--- src/rtl/cordic_sched_if.sv ---
// Requester and engine signals of the shared CORDIC scheduler.
// The scheduler is the slave; clients and the engine together form the master side.
interface cordic_sched_if #(
  parameter int NREQ = 4,
  parameter int IDW  = 2
);
  logic [NREQ-1:0]   req;
  logic [8*NREQ-1:0] theta_in;
  logic [8*NREQ-1:0] x_in;
  logic [8*NREQ-1:0] y_in;
  logic [NREQ-1:0]   grant;
  logic [NREQ-1:0]   done;
  logic [15:0]       res_ax;
  logic [15:0]       res_ay;
  logic [IDW-1:0]    res_id;
  logic              busy;
  logic              eng_load;
  logic [7:0]        eng_theta;
  logic [7:0]        eng_x;
  logic [7:0]        eng_y;
  logic [15:0]       eng_ax;
  logic [15:0]       eng_ay;

  modport master (
    output req, theta_in, x_in, y_in, eng_ax, eng_ay,
    input  grant, done, res_ax, res_ay, res_id, busy,
           eng_load, eng_theta, eng_x, eng_y
  );

  modport slave (
    input  req, theta_in, x_in, y_in, eng_ax, eng_ay,
    output grant, done, res_ax, res_ay, res_id, busy,
           eng_load, eng_theta, eng_x, eng_y
  );
endinterface

--- src/rtl/cordic_sched.sv ---
// Round-robin scheduler sharing one CORDIC rotation engine among NREQ clients.
// One job per ITER+4 cycles: IDLE (arbitrate), LOAD, ITER+1 RUN cycles, DONE.
// done and res_* become visible together, in the cycle after the DONE state.
module cordic_sched #(
  parameter int NREQ = 4,
  parameter int IDW  = 2,
  parameter int ITER = 8
) (
  input logic           Clk,
  input logic           reset,
  cordic_sched_if.slave bus
);
  localparam logic [1:0] IDLE = 2'd0;
  localparam logic [1:0] LOAD = 2'd1;
  localparam logic [1:0] RUN  = 2'd2;
  localparam logic [1:0] DONE = 2'd3;

  localparam logic [3:0]      CNT_END = 4'(ITER);
  localparam logic [IDW-1:0]  LAST    = IDW'(NREQ - 1);
  localparam logic [NREQ-1:0] ONE     = NREQ'(1);

  logic [1:0]            state;
  logic [3:0]            cnt;
  logic [IDW-1:0]        rr_ptr;
  logic [IDW-1:0]        g;
  logic [IDW-1:0]        win;
  logic                  found;
  logic [2*NREQ-1:0]     req_dbl;
  logic [NREQ-1:0]       req_rot;
  logic [NREQ-1:0][7:0]  th_v, x_v, y_v;

  // per-requester byte lanes of the flat operand buses
  assign th_v = bus.theta_in;
  assign x_v  = bus.x_in;
  assign y_v  = bus.y_in;

  // rotate requests so bit 0 is the requester at rr_ptr; wrap comes for free
  assign req_dbl = {bus.req, bus.req} >> rr_ptr;
  assign req_rot = req_dbl[NREQ-1:0];

  assign bus.eng_load = (state == LOAD);
  assign bus.busy     = (state != IDLE);

  // first pending requester at or after rr_ptr, modulo NREQ
  always_comb begin
    win   = '0;
    found = 1'b0;
    for (int k = 0; k < NREQ; k++) begin
      if (!found && req_rot[k]) begin
        found = 1'b1;
        win   = IDW'((int'(rr_ptr) + k) % NREQ);
      end
    end
  end

  // job FSM: operands latched once at grant, result captured on exit from DONE
  always_ff @(posedge Clk) begin
    if (reset) begin
      state         <= IDLE;
      cnt           <= '0;
      rr_ptr        <= '0;
      g             <= '0;
      bus.grant     <= '0;
      bus.done      <= '0;
      bus.eng_theta <= '0;
      bus.eng_x     <= '0;
      bus.eng_y     <= '0;
      bus.res_ax    <= '0;
      bus.res_ay    <= '0;
      bus.res_id    <= '0;
    end else begin
      bus.done <= '0;
      case (state)
        IDLE: begin
          if (found) begin
            state         <= LOAD;
            g             <= win;
            bus.grant     <= ONE << win;
            bus.eng_theta <= th_v[win];
            bus.eng_x     <= x_v[win];
            bus.eng_y     <= y_v[win];
          end
        end
        LOAD: begin
          cnt   <= '0;
          state <= RUN;
        end
        RUN: begin
          // ITER iterations plus one cycle for the engine output register
          if (cnt == CNT_END) state <= DONE;
          else                cnt   <= cnt + 4'd1;
        end
        DONE: begin
          bus.res_ax <= bus.eng_ax;
          bus.res_ay <= bus.eng_ay;
          bus.res_id <= g;
          bus.done   <= bus.grant;
          bus.grant  <= '0;
          rr_ptr     <= (g == LAST) ? '0 : g + 1'b1;
          state      <= IDLE;
        end
        default: state <= IDLE;
      endcase
    end
  end
endmodule

--- src/flat_wrapper.sv ---
// flat-port wrapper written by rule: the top's interface ports become plain ports
module cordic_sched_flat 
#(
  parameter int NREQ = 4,
  parameter int IDW  = 2,
  parameter int ITER = 8
)
  (Clk, reset, bus_req, bus_theta_in, bus_x_in, bus_y_in, bus_eng_ax, bus_eng_ay, bus_grant, bus_done, bus_res_ax, bus_res_ay, bus_res_id, bus_busy, bus_eng_load, bus_eng_theta, bus_eng_x, bus_eng_y);
  cordic_sched_if #(.NREQ(NREQ), .IDW(IDW)) bus_i ();
  input logic Clk;
  input logic reset;
  input wire logic [$bits(bus_i.req)-1:0] bus_req;
  input wire logic [$bits(bus_i.theta_in)-1:0] bus_theta_in;
  input wire logic [$bits(bus_i.x_in)-1:0] bus_x_in;
  input wire logic [$bits(bus_i.y_in)-1:0] bus_y_in;
  input wire logic [$bits(bus_i.eng_ax)-1:0] bus_eng_ax;
  input wire logic [$bits(bus_i.eng_ay)-1:0] bus_eng_ay;
  output wire logic [$bits(bus_i.grant)-1:0] bus_grant;
  output wire logic [$bits(bus_i.done)-1:0] bus_done;
  output wire logic [$bits(bus_i.res_ax)-1:0] bus_res_ax;
  output wire logic [$bits(bus_i.res_ay)-1:0] bus_res_ay;
  output wire logic [$bits(bus_i.res_id)-1:0] bus_res_id;
  output wire logic [$bits(bus_i.busy)-1:0] bus_busy;
  output wire logic [$bits(bus_i.eng_load)-1:0] bus_eng_load;
  output wire logic [$bits(bus_i.eng_theta)-1:0] bus_eng_theta;
  output wire logic [$bits(bus_i.eng_x)-1:0] bus_eng_x;
  output wire logic [$bits(bus_i.eng_y)-1:0] bus_eng_y;
  assign bus_i.req = bus_req;
  assign bus_i.theta_in = bus_theta_in;
  assign bus_i.x_in = bus_x_in;
  assign bus_i.y_in = bus_y_in;
  assign bus_i.eng_ax = bus_eng_ax;
  assign bus_i.eng_ay = bus_eng_ay;
  assign bus_grant = bus_i.grant;
  assign bus_done = bus_i.done;
  assign bus_res_ax = bus_i.res_ax;
  assign bus_res_ay = bus_i.res_ay;
  assign bus_res_id = bus_i.res_id;
  assign bus_busy = bus_i.busy;
  assign bus_eng_load = bus_i.eng_load;
  assign bus_eng_theta = bus_i.eng_theta;
  assign bus_eng_x = bus_i.eng_x;
  assign bus_eng_y = bus_i.eng_y;
  cordic_sched #(.NREQ(NREQ), .IDW(IDW), .ITER(ITER)) u_core (.Clk(Clk), .reset(reset), .bus(bus_i));
endmodule
--- config.mk ---
export PLATFORM = asap7
export DESIGN_NAME = cordic_sched_flat
export DESIGN_NICKNAME = d
export VERILOG_FILES = /design/src/rtl/cordic_sched_if.sv /design/src/rtl/cordic_sched.sv /design/src/flat_wrapper.sv
export SDC_FILE = /design/constraint.sdc
export NUM_CORES = 1
export LEC_CHECK = 0
export ABC_AREA = 1
export BUFFER_PORTS_ARGS = -buffer_cell BUFx4_ASAP7_75t_R
export CAP_MARGIN = 30
export CORE_ASPECT_RATIO = 0.9
export CORE_MARGIN = 2
export CORE_UTILIZATION = 35
export CORNER = TC
export DETAILED_ROUTE_END_ITERATION = 8
export PLACE_DENSITY = 0.58
export REMOVE_ABC_BUFFERS = 1
export SYNTH_ARGS = -nofsm -noshare
export SYNTH_HDL_FRONTEND = slang
export SYNTH_SLANG_ARGS = --single-unit
--- constraint.sdc ---
# times in ps, capacitances in fF
create_clock -name Clk -period 630 [get_ports Clk]
set_input_delay 31.5 -clock Clk [delete_from_list [all_inputs] [get_ports Clk]]
set_output_delay 31.5 -clock Clk [all_outputs]
set_load 1 [all_outputs]
==> flow_summary_export.csv, run 1 <==
group,metric,value,unit
run_status,status,"completed",
setup_path,path_class,"reg -> reg",
final_layout,n_antenna_cell,0,
global_route,grt_pass1_vias,5539,
drt,via_count,5682,
timing,timing.hold.ws,7.39,ps
power_and_ir_drop,p_leak,83.8,nW
drt,highest_layer,"M5",
synth,yosys.area.top_type,"DFFHQNx1",
floorplanning,die_area,331,µm²
clocking,cts_tree,"done",
clocking,cts.path.max_buffers,2,
global_route,grt_pass1_wl,3.10,mm
timing,tns,0,ps
setup_path,cp.required,691,ps
setup_path,cp_cell_sequence,"INVx2, NAND2x1, AOI21x1, NOR2x2, NAND2x1, NAND2x2, BUFx3, OAI21x1, OAI21x1, INVx1, AOI21x1, AOI21x1",
synth,yosysSeqAreaShare,31.5,%
global_route,grt_max_degree,44,
setup_path,path_delay_family,"compound AO/OA/AOI/OAI gates",
setup_path,cpMostUsedCell,"AOI21x1",
synth,syn_area_per_cell,0.123,µm²
drt,ant_nets,0,
clocking,cts_resized,0,
final_layout,area_delta_synth_final,35.8,%
timing,tightest_slew,242,ps
synth,syn_area,70.5,µm²
job,drv_cap,0,
timing,fin_crit_sh,82.6,%
power_and_ir_drop,powerDensity,4830,nW/µm²
timing,max_slew_margin,24.2,%
final_layout,most-common-layout-cells,"210 x BUFx4, 94 x INVx1, 82 x AOI21x1",
setup_path,cp.arrival,581,ps
final_layout,final_common_cell,"BUFx4",
drt,first_pass_iters,4,
setup_path,crit_slowest_cell,"DFFHQNx1",
hold_path,hold_path.class,"in -> reg",
drt,wl_m4,337,µm
setup_path,cp_num_buf_inv,3,
floorplanning,core,197,µm²
global_route,grt_usage,7.34,%
synth,ys_types,24,
timing,rsz0062_at_grt,"false",
setup_path,crit_fanout,43,
synth,synth_area_leaders,"DFFHQNx1 31%, AOI21x1 14%, NAND3x1 10%",
setup_path,cpPeakStageDelay,116,ps
synth,synth_top_area_share,31.5,%
placed_design,globalplace.congestion,0.539,
timing,drv_slew,0,
final_layout,filler_cell_count,1027,
setup_path,startpoint_type,"flop",
power_and_ir_drop,ir_worst_vdd,1.47,mV
drt,drt-total-wl,2.02,mm
final_layout,instances_no_fill,892,
final_layout,drive_above_1_share,36.3,%
floorplanning,die_w,19.0,µm
timing,fmax,1920,MHz
drt,via_per_inst,6.37,
timing,final_critical_path_setup_slack,110,ps
synth,postSynthCellCount,571,
clocking,cts.sinks,76,
timing,report.final.hold_viol_count,0,
synth,ys_ff_latch,76,
timing,setup_viol,0,
setup_path,end_kind,"flop",
global_route,grt_overflow,0,
clocking,postCtsSetupBuffers,0,
placed_design,dp_cells,838,
clocking,path_clk_slew,26,ps
floorplanning,initial_core_util,35.7,%
timing,period_minus_slack,520,ps
clocking,clk_latency,65,ps
placed_design,post-place-ws,102,ps
floorplanning,io_pins,202,
drt,first_iter_violations,97,
drt,drc,0,
final_layout,nets,923,
placed_design,portBuffers,201,
drt,detail_route.wl_per_cell,2.26,µm
drt,wl_m2,822,µm
clocking,htree_levels,3,
timing,fin_skew,3.82,ps
synth,synth_warnings,1,
floorplanning,rows,49,
floorplanning,die_h,17.5,µm
drt,dr_wl_m3,743,µm
clocking,cts_made_buffers,9,
clocking,cts_root_buf,"BUFx4",
placed_design,hpwl,1.56,mm
## sequential cells by signal, indices dropped and copies added (netlist names), 4 cells and up
register,flops
u_core.bus.eng_theta,8
u_core.bus.grant,4
u_core.bus.res_ax,16
u_core.bus.eng_x,8
u_core.cnt,4
u_core.bus.done,4
u_core.bus.res_ay,16
u_core.bus.eng_y,8
## what timing repair did
item / CTS / global route
endpoints found under the hold margin: 38 / 0
hold buffers: 38 / 0
setup endpoints to repair: 0 / 0
## cells in the mapped netlist
master and instances:
AND2x2 9, OA211x2 2, NOR3x1 3, INVx2 2
BUFx3 7, NAND2x2 2, XOR2x2 2, NOR2x2 1
BUFx2 30, DFFHQNx1 76, AND3x1 5, AOI211x1 1
AND4x1 1, AO22x1 36, AO21x1 26, OAI21x1 50
INVx1 94, OA21x2 7, NOR2x1 56, BUFx6f 3
NAND3x1 44, OR3x1 7, AOI21x1 82, NAND2x1 25
## layout make-up
class / instances / area, µm² / share of cell area, %
clock inverters: 5 / 0.423 / 0.442
repair buffers: 247 / 24.0 / 25.1
well taps: 98 / 2.86 / 2.99
multi-input cells: 359 / 40.8 / 42.7
flip-flops and latches: 76 / 22.2 / 23.2
inverters: 96 / 4.23 / 4.42
clock buffers: 11 / 1.20 / 1.25
## cells by family after synthesis
logic type | after synthesis | share of synthesized area (%)
AOI/OAI and AO/OA | 204 | 33.4
and+or+nand+nor | 153 | 24.1
buffers and inverters | 136 | 10.6
DFF | 76 | 31.5
xor gates and xnor gates | 2 | 0.455
## report_power, final
group / leakage, nW / total (mW) / internal, mW / switching [mW]
sequential: 16.9 / 0.175 / 0.166 / 0.00880
clock: 1.94 / 0.0914 / 0.0378 / 0.0536
combinational: 65.0 / 0.196 / 0.0896 / 0.106
## through the flow
| step | power, mW | instance area (µm²) | utilization (%) |
|---|---|---|---|
| final | 0.462 | 95.7 | 48.5 |
| after global routing | 0.481 | 95.7 | 48.5 |
| after CTS | 0.466 | 95.7 | 48.5 |
| after detailed placement | 0.375 | 91.3 | 46.3 |
| after global placement | 0.373 | 91.3 | 46.3 |
| after floorplan | 0.310 | 67.2 | - |
## routing by layer
layer	vias to the layer above	track usage (%)
M7	-	0
M6	0	0
M5	0	3.02
M4	82	6.03
M3	353	11.4
M2	2927	16.2
M1	2320	-
## worst register-to-register path: cells and delay by family, from the launching register on
kind / cells / stage delay, ps
and+or+nand+nor: 4 / 85
buffers and inverters: 3 / 146
AOI/OAI and AO/OA: 5 / 170
DFF: 1 / 116
## path summary, 6_finish.rpt
kind                             from              endpoint  slack, ps  cells past startpoint
setup / recovery     u_core.rr_ptr[0]   u_core.bus.eng_y[6]        110                     12
hold / removal          bus_eng_ax[6]  u_core.bus.res_ax[6]          7                      3
setup reg to reg     u_core.rr_ptr[0]   u_core.bus.eng_y[6]        110                     12
hold reg to reg   u_core.bus.grant[0]    u_core.bus.done[0]         63                      2
Note: power is estimated with default switching activity, not from simulation.
==> inputs of run 2 (changes only) <==
--- a/config.mk
+++ b/config.mk
@@ -5,7 +5,7 @@
 export SDC_FILE = /design/constraint.sdc
 export NUM_CORES = 1
 export LEC_CHECK = 0
-export ABC_AREA = 1
+export ABC_AREA = 0
 export BUFFER_PORTS_ARGS = -buffer_cell BUFx4_ASAP7_75t_R
 export CAP_MARGIN = 30
 export CORE_ASPECT_RATIO = 0.9
@@ -13,7 +13,7 @@
 export CORE_UTILIZATION = 35
 export CORNER = TC
 export DETAILED_ROUTE_END_ITERATION = 8
-export PLACE_DENSITY = 0.58
+export PLACE_DENSITY = 0.59
 export REMOVE_ABC_BUFFERS = 1
 export SYNTH_ARGS = -nofsm -noshare
 export SYNTH_HDL_FRONTEND = slang
==> constraint.sdc (replaced) <==
# times in ps, capacitances in fF
create_clock -name Clk -period 510 [get_ports Clk]
set_input_delay 25.5 -clock Clk [delete_from_list [all_inputs] [get_ports Clk]]
set_output_delay 25.5 -clock Clk [all_outputs]
set_load 1 [all_outputs]
==> flow_summary_export.csv, run 2 <==
group,metric,value,unit
run_status,status,"completed",
floorplanning,io_pins,202,
drt,dr_wl_m3,738,µm
floorplanning,rows,46,
final_layout,nets,814,
global_route,grt_pass1_wl,2.87,mm
timing,drv_slew,0,
global_route,grt_overflow,0,
synth,synth_common_cells,"76 x DFFHQNx1, 75 x INVx1, 55 x AND3x1",
final_layout,reg_top3,"u_core.bus.res_ax x16, u_core.bus.res_ay x16",
placed_design,post-place-ws,137,ps
setup_path,crit_slowest_cell,"AO221x1",
drt,ant_nets,0,
drt,drt-total-wl,1.95,mm
clocking,cts_root_buf,"BUFx4",
floorplanning,die_area,302,µm²
placed_design,globalplace.congestion,0.557,
synth,synth_flop_cell,"DFFHQNx1",
clocking,clk_latency,64,ps
power_and_ir_drop,p_leak,80.8,nW
floorplanning,die_w,18.1,µm
global_route,grt_pass1_vias,5090,
placed_design,post_dp_cell_area,82.5,µm²
placed_design,portBuffers,201,
clocking,htree_levels,3,
final_layout,area_delta_synth_final,35.8,%
power_and_ir_drop,power,512,µW
timing,rsz0062_at_grt,"false",
synth,yosysSeqAreaShare,35.4,%
timing,setup_viol,0,
setup_path,cpMostUsedCell,"AO221x1",
global_route,grt_usage,7.54,%
clocking,postCtsSetupBuffers,0,
drt,via_per_inst,7.06,
timing,tns,0,ps
timing,fin_crit_sh,73.1,%
timing,fin_skew,3.94,ps
hold_path,min_from,"bus_y_in[13]",
timing,period_minus_slack,373,ps
clocking,cts.path.max_buffers,2,
floorplanning,initial_core_util,35.9,%
setup_path,cp_cell_sequence,"INVx2, AO21x1, AO221x1, BUFx3, AO221x1, OA31x2",
timing,max_slew_margin,30.1,%
synth,syn_area,62.6,µm²
clocking,postCtsHoldBufs,2,
timing,tightest_slew,224,ps
timing,final_critical_path_setup_slack,137,ps
synth,synth_warnings,1,
setup_path,cpPeakStageDelay,92,ps
floorplanning,die_h,16.7,µm
drt,via_count,5489,
setup_path,cp.required,562,ps
synth,synth_top_area_share,35.4,%
drt,first_pass_iters,5,
synth,postSynthCellCount,499,
setup_path,cp.arrival,425,ps
synth,synthArstFlopShare,0,%
drt,drc,0,
final_layout,most-common-layout-cells,"210 x BUFx4, 76 x DFFHQNx1, 74 x INVx1",
timing,fmax,2680,MHz
power_and_ir_drop,ir_worst_vdd,1.52,mV
final_layout,final_common_cell,"BUFx4",
drt,detail_route.wl_per_cell,2.51,µm
final_layout,drive_above_1_share,53.3,%
clocking,path_clk_slew,26,ps
setup_path,end_kind,"flop",
drt,wl_m4,364,µm
synth,syn_area_per_cell,0.125,µm²
synth,ys_ff_latch,76,
final_layout,postLayoutCellArea,85.0,µm²
setup_path,r2r_start,"u_core.rr_ptr[1]",
synth,ys_types,29,
timing,report.final.hold_viol_count,0,
setup_path,startpoint_type,"flop",
setup_path,startpoint,"u_core.rr_ptr[1]",
hold_path,hold_path.class,"in -> reg",
synth,synth_area_leaders,"DFFHQNx1 35%, OA211x2 9.7%, OA31x2 8.4%",
setup_path,crit_fanout,25,
clocking,cts_resized,0,
clocking,cts.sinks,76,
clocking,cts_tree,"done",
synth,synthMostInstantiatedCell,"DFFHQNx1",
job,drv_cap,0,
final_layout,n_antenna_cell,0,
synth,yosys.area.top_type,"DFFHQNx1",
placed_design,hpwl,1.50,mm
drt,wl_m2,725,µm
floorplanning,core,174,µm²
global_route,grt_max_degree,66,
power_and_ir_drop,powerDensity,6020,nW/µm²
clocking,cts_made_buffers,9,
drt,first_iter_violations,109,
setup_path,path_class,"reg -> reg",
-- run 2: cell types whose count changed in the layout (fill, tap and decap cells not counted), moves of 32 or more --
cell,change
OAI21x1,-49
AND3x1,+50
AO22x1,-35
NOR2x1,-45
AOI21x1,-75
OA211x2,+50
OR3x1,+32
NAND3x1,-44
-- run 2: through the flow --
stage | hold WS (ps) | std cells | utilization [%]
final | 3.18 | 777 | 48.8
after global routing | 0.0132 | 777 | 48.8
after CTS | 1.65 | 768 | 48.4
after detailed placement | 54.9 | 750 | 47.3
after global placement | 54.8 | 749 | 47.2
after floorplan | 20.2 | 450 | -
-- run 2: metal layers --
layer / part of all wire, % / GRT usage [%]
M2: 37 / 15.7
M7: 0 / 0
M3: 38 / 12.0
M5: 6.4 / 3.46
M4: 19 / 6.57
M6: 0 / 0
-- run 2: worst max-delay path, delay by kind of cell (launching register included) --
family          cells  cell delay [ps]
buf+inv             2               87
compound gates      4              180
flops               1               88
-- run 2: final cells by class --
| cell class | instances | area [µm²] |
|---|---|---|
| well taps | 92 | 2.68 |
| repair buffers | 219 | 22.1 |
| flip-flops and latches | 76 | 22.2 |
| multi-input cells | 297 | 32.9 |
| clock inverters | 4 | 0.365 |
| fillers | 918 | 89.3 |
| clock buffers | 12 | 1.40 |
| inverters | 77 | 3.41 |
-- run 2: kinds of logic after synthesis --
group / after synthesis / synth area share [%]
AND/OR/NAND/NOR: 133 / 18.8
flip-flops: 76 / 35.4
AO/OA/AOI/OAI: 163 / 33.6
buffers and inverters: 126 / 12.0
XOR/XNOR: 1 / 0.256
-- run 2: report_power, final --
group / internal [mW] / switching [mW]
Clock: 0.0542 / 0.0668
Combinational: 0.105 / 0.0769
Sequential: 0.202 / 0.00662
Total: 0.361 / 0.150
-- run 2: final timing paths --
kind | slack [ps] | depth (start not counted) | end
worst min register to register | 54 | 1 | u_core.bus.done[3]
worst min-delay path | 3 | 3 | u_core.bus.eng_y[5]
worst max-delay path | 137 | 6 | u_core.bus.eng_y[3]
worst max register to register | 137 | 6 | u_core.bus.eng_y[3]
==> inputs of run 3 (changes only) <==
--- a/config.mk
+++ b/config.mk
@@ -5,7 +5,7 @@
 export SDC_FILE = /design/constraint.sdc
 export NUM_CORES = 1
 export LEC_CHECK = 0
-export ABC_AREA = 0
+export ABC_AREA = 1
 export BUFFER_PORTS_ARGS = -buffer_cell BUFx4_ASAP7_75t_R
 export CAP_MARGIN = 30
 export CORE_ASPECT_RATIO = 0.9
@@ -13,7 +13,7 @@
 export CORE_UTILIZATION = 35
 export CORNER = TC
 export DETAILED_ROUTE_END_ITERATION = 8
-export PLACE_DENSITY = 0.59
+export PLACE_DENSITY = 0.6
 export REMOVE_ABC_BUFFERS = 1
 export SYNTH_ARGS = -nofsm -noshare
 export SYNTH_HDL_FRONTEND = slang
==> constraint.sdc (replaced) <==
# times in ps, capacitances in fF
create_clock -name Clk -period 310 [get_ports Clk]
set_input_delay 15.5 -clock Clk [delete_from_list [all_inputs] [get_ports Clk]]
set_output_delay 15.5 -clock Clk [all_outputs]
set_load 1 [all_outputs]
==> flow_summary_export.csv, run 3 (synthesis gave the netlist of run 1 again) <==
group,metric,value,unit
run_status,status,"finished with violations",
run_status,failed_checks,"negative setup slack",
timing,fmax,3040,MHz
placed_design,portBuffers,201,
final_layout,reg_top3,"u_core.bus.res_ax x16, u_core.bus.res_ay x16",
timing,fin_crit_sh,106,%
timing,final_critical_path_setup_slack,-18.5,ps
drt,first_iter_violations,179,
global_route,grt_usage,8.41,%
clocking,cts.sinks,76,
final_layout,instances_no_fill,1073,
setup_path,end_kind,"flop",
setup_path,cp_num_buf_inv,4,
final_layout,nets,1104,
job,drv_cap,0,
timing,fin_skew,4.52,ps
global_route,grt_max_degree,35,
global_route,grt_pass1_wl,3.60,mm
clocking,clk_latency,66,ps
floorplanning,io_pins,202,
setup_path,cp.required,363,ps
final_layout,most-common-layout-cells,"210 x BUFx4, 166 x BUFx2, 93 x INVx1",
clocking,cts_tree,"done",
hold_path,hold_path.class,"in -> reg",
power_and_ir_drop,p_leak,109,nW
hold_path,holdPathStages,3,
floorplanning,die_w,19.0,µm
placed_design,globalplace.congestion,0.539,
floorplanning,die_h,17.5,µm
drt,via_per_inst,6.20,
setup_path,path_delay_family,"simple AND/OR/NAND/NOR gates",
final_layout,area_delta_synth_final,62.2,%
drt,drc,0,
drt,drt-total-wl,2.30,mm
setup_path,crit_fanout,5,
setup_path,cp_cell_sequence,"BUFx6f, BUFx6f, AND2x4, NOR2x2, AND4x1, INVx1, NAND2x1, NOR2x2, BUFx6f, AOI21x1, NOR2x1, AOI21x1",
timing,timing.hold.ws,1.47,ps
timing,period_minus_slack,329,ps
timing,report.final.hold_viol_count,0,
timing,rsz0062_at_grt,"true",
power_and_ir_drop,powerDensity,9600,nW/µm²
floorplanning,initial_core_util,35.7,%
drt,dr_wl_m3,969,µm
final_layout,final_common_cell,"BUFx4",
drt,wl_m2,898,µm
global_route,grt_overflow,0,
drt,via_count,6651,
timing,drv_slew,0,
setup_path,startpoint_type,"flop",
final_layout,drive_above_1_share,49.7,%
clocking,cts_made_buffers,9,
setup_path,reg2reg_depth,12,
power_and_ir_drop,ir_worst_vdd,3.30,mV
drt,ant_nets,0,
placed_design,post_dp_cell_area,96.3,µm²
setup_path,cp.arrival,382,ps
clocking,cts.path.max_buffers,2,
final_layout,n_antenna_cell,0,
floorplanning,rows,49,
final_layout,postLayoutCellArea,114,µm²
clocking,cts_root_buf,"BUFx4",
floorplanning,core,197,µm²
setup_path,path_class,"reg -> reg",
setup_path,cpMostUsedCell,"BUFx6f",
placed_design,dp_cells,880,
clocking,htree_levels,3,
placed_design,hpwl,1.69,mm
global_route,grt_pass1_vias,6452,
setup_path,cpPeakStageDelay,62,ps
timing,tightest_slew,99.2,ps
drt,first_pass_iters,3,
drt,detail_route.wl_per_cell,2.15,µm
drt,wl_m4,343,µm
setup_path,crit_slowest_cell,"DFFHQNx1",
floorplanning,die_area,331,µm²
timing,setup_viol,28,
clocking,path_clk_slew,30,ps
timing,max_slew_margin,69.0,%
setup_path,critical_path_depth,12,
## run 3: final timing paths
check	startpoint	to	slack (ps)
min reg2reg	u_core.bus.grant[3]	u_core.bus.done[3]	61
max	u_core.rr_ptr[0]	u_core.bus.eng_y[2]	-19
max reg2reg	u_core.rr_ptr[0]	u_core.bus.eng_y[2]	-19
min	reset	u_core.bus.eng_x[5]	1
## run 3: cell type report
type	instances	area (µm²)
clock buffer	11	1.79
clock inverter	5	0.962
fill	928	82.9
inverter	96	4.30
multi-input combinational	359	41.8
sequential	76	22.2
tap	98	2.86
timing repair buffer	428	40.4
## run 3: layer usage
metal | vias up | global-route usage, % | part of all wire, %
M1 | 2682 | - | -
M2 | 3456 | 18.4 | 39
M3 | 423 | 14.9 | 42
M4 | 90 | 5.71 | 15
M5 | 0 | 2.35 | 4.0
M6 | 0 | 0 | 0
M7 | - | 0 | 0
## run 3: where the power goes
part,internal [mW],switching [mW],leakage (nW)
Combinational,0.246,0.246,89.1
Sequential,0.337,0.0159,16.9
Clock,0.127,0.124,3.18
Total,0.710,0.386,109
## run 3: stage by stage
step	worst slack (ps)	total power, mW	TNS [ps]	util (%)
finish	-18.5	1.10	-407	58.0
global route	-30.0	1.14	-741	58.0
CTS	-15.0	1.10	-311	57.8
detailed placement	-25.6	0.792	-569	48.8
global placement	-23.3	0.789	-501	48.8
floorplan	-281	0.629	-8406	-
## run 3: tightest hold or removal path: stages
cell,delay (ps)
BUFx4,36
AO21x1,24
AOI21x1,8
## run 3: what timing repair did
item	CTS	global route
hold buffers	164	2
endpoints found under the setup margin	27	30
cloned	8	0
endpoints found under the hold margin	61	2
pin swaps	11	13
setup buffers	3	0
resized for setup	46	6
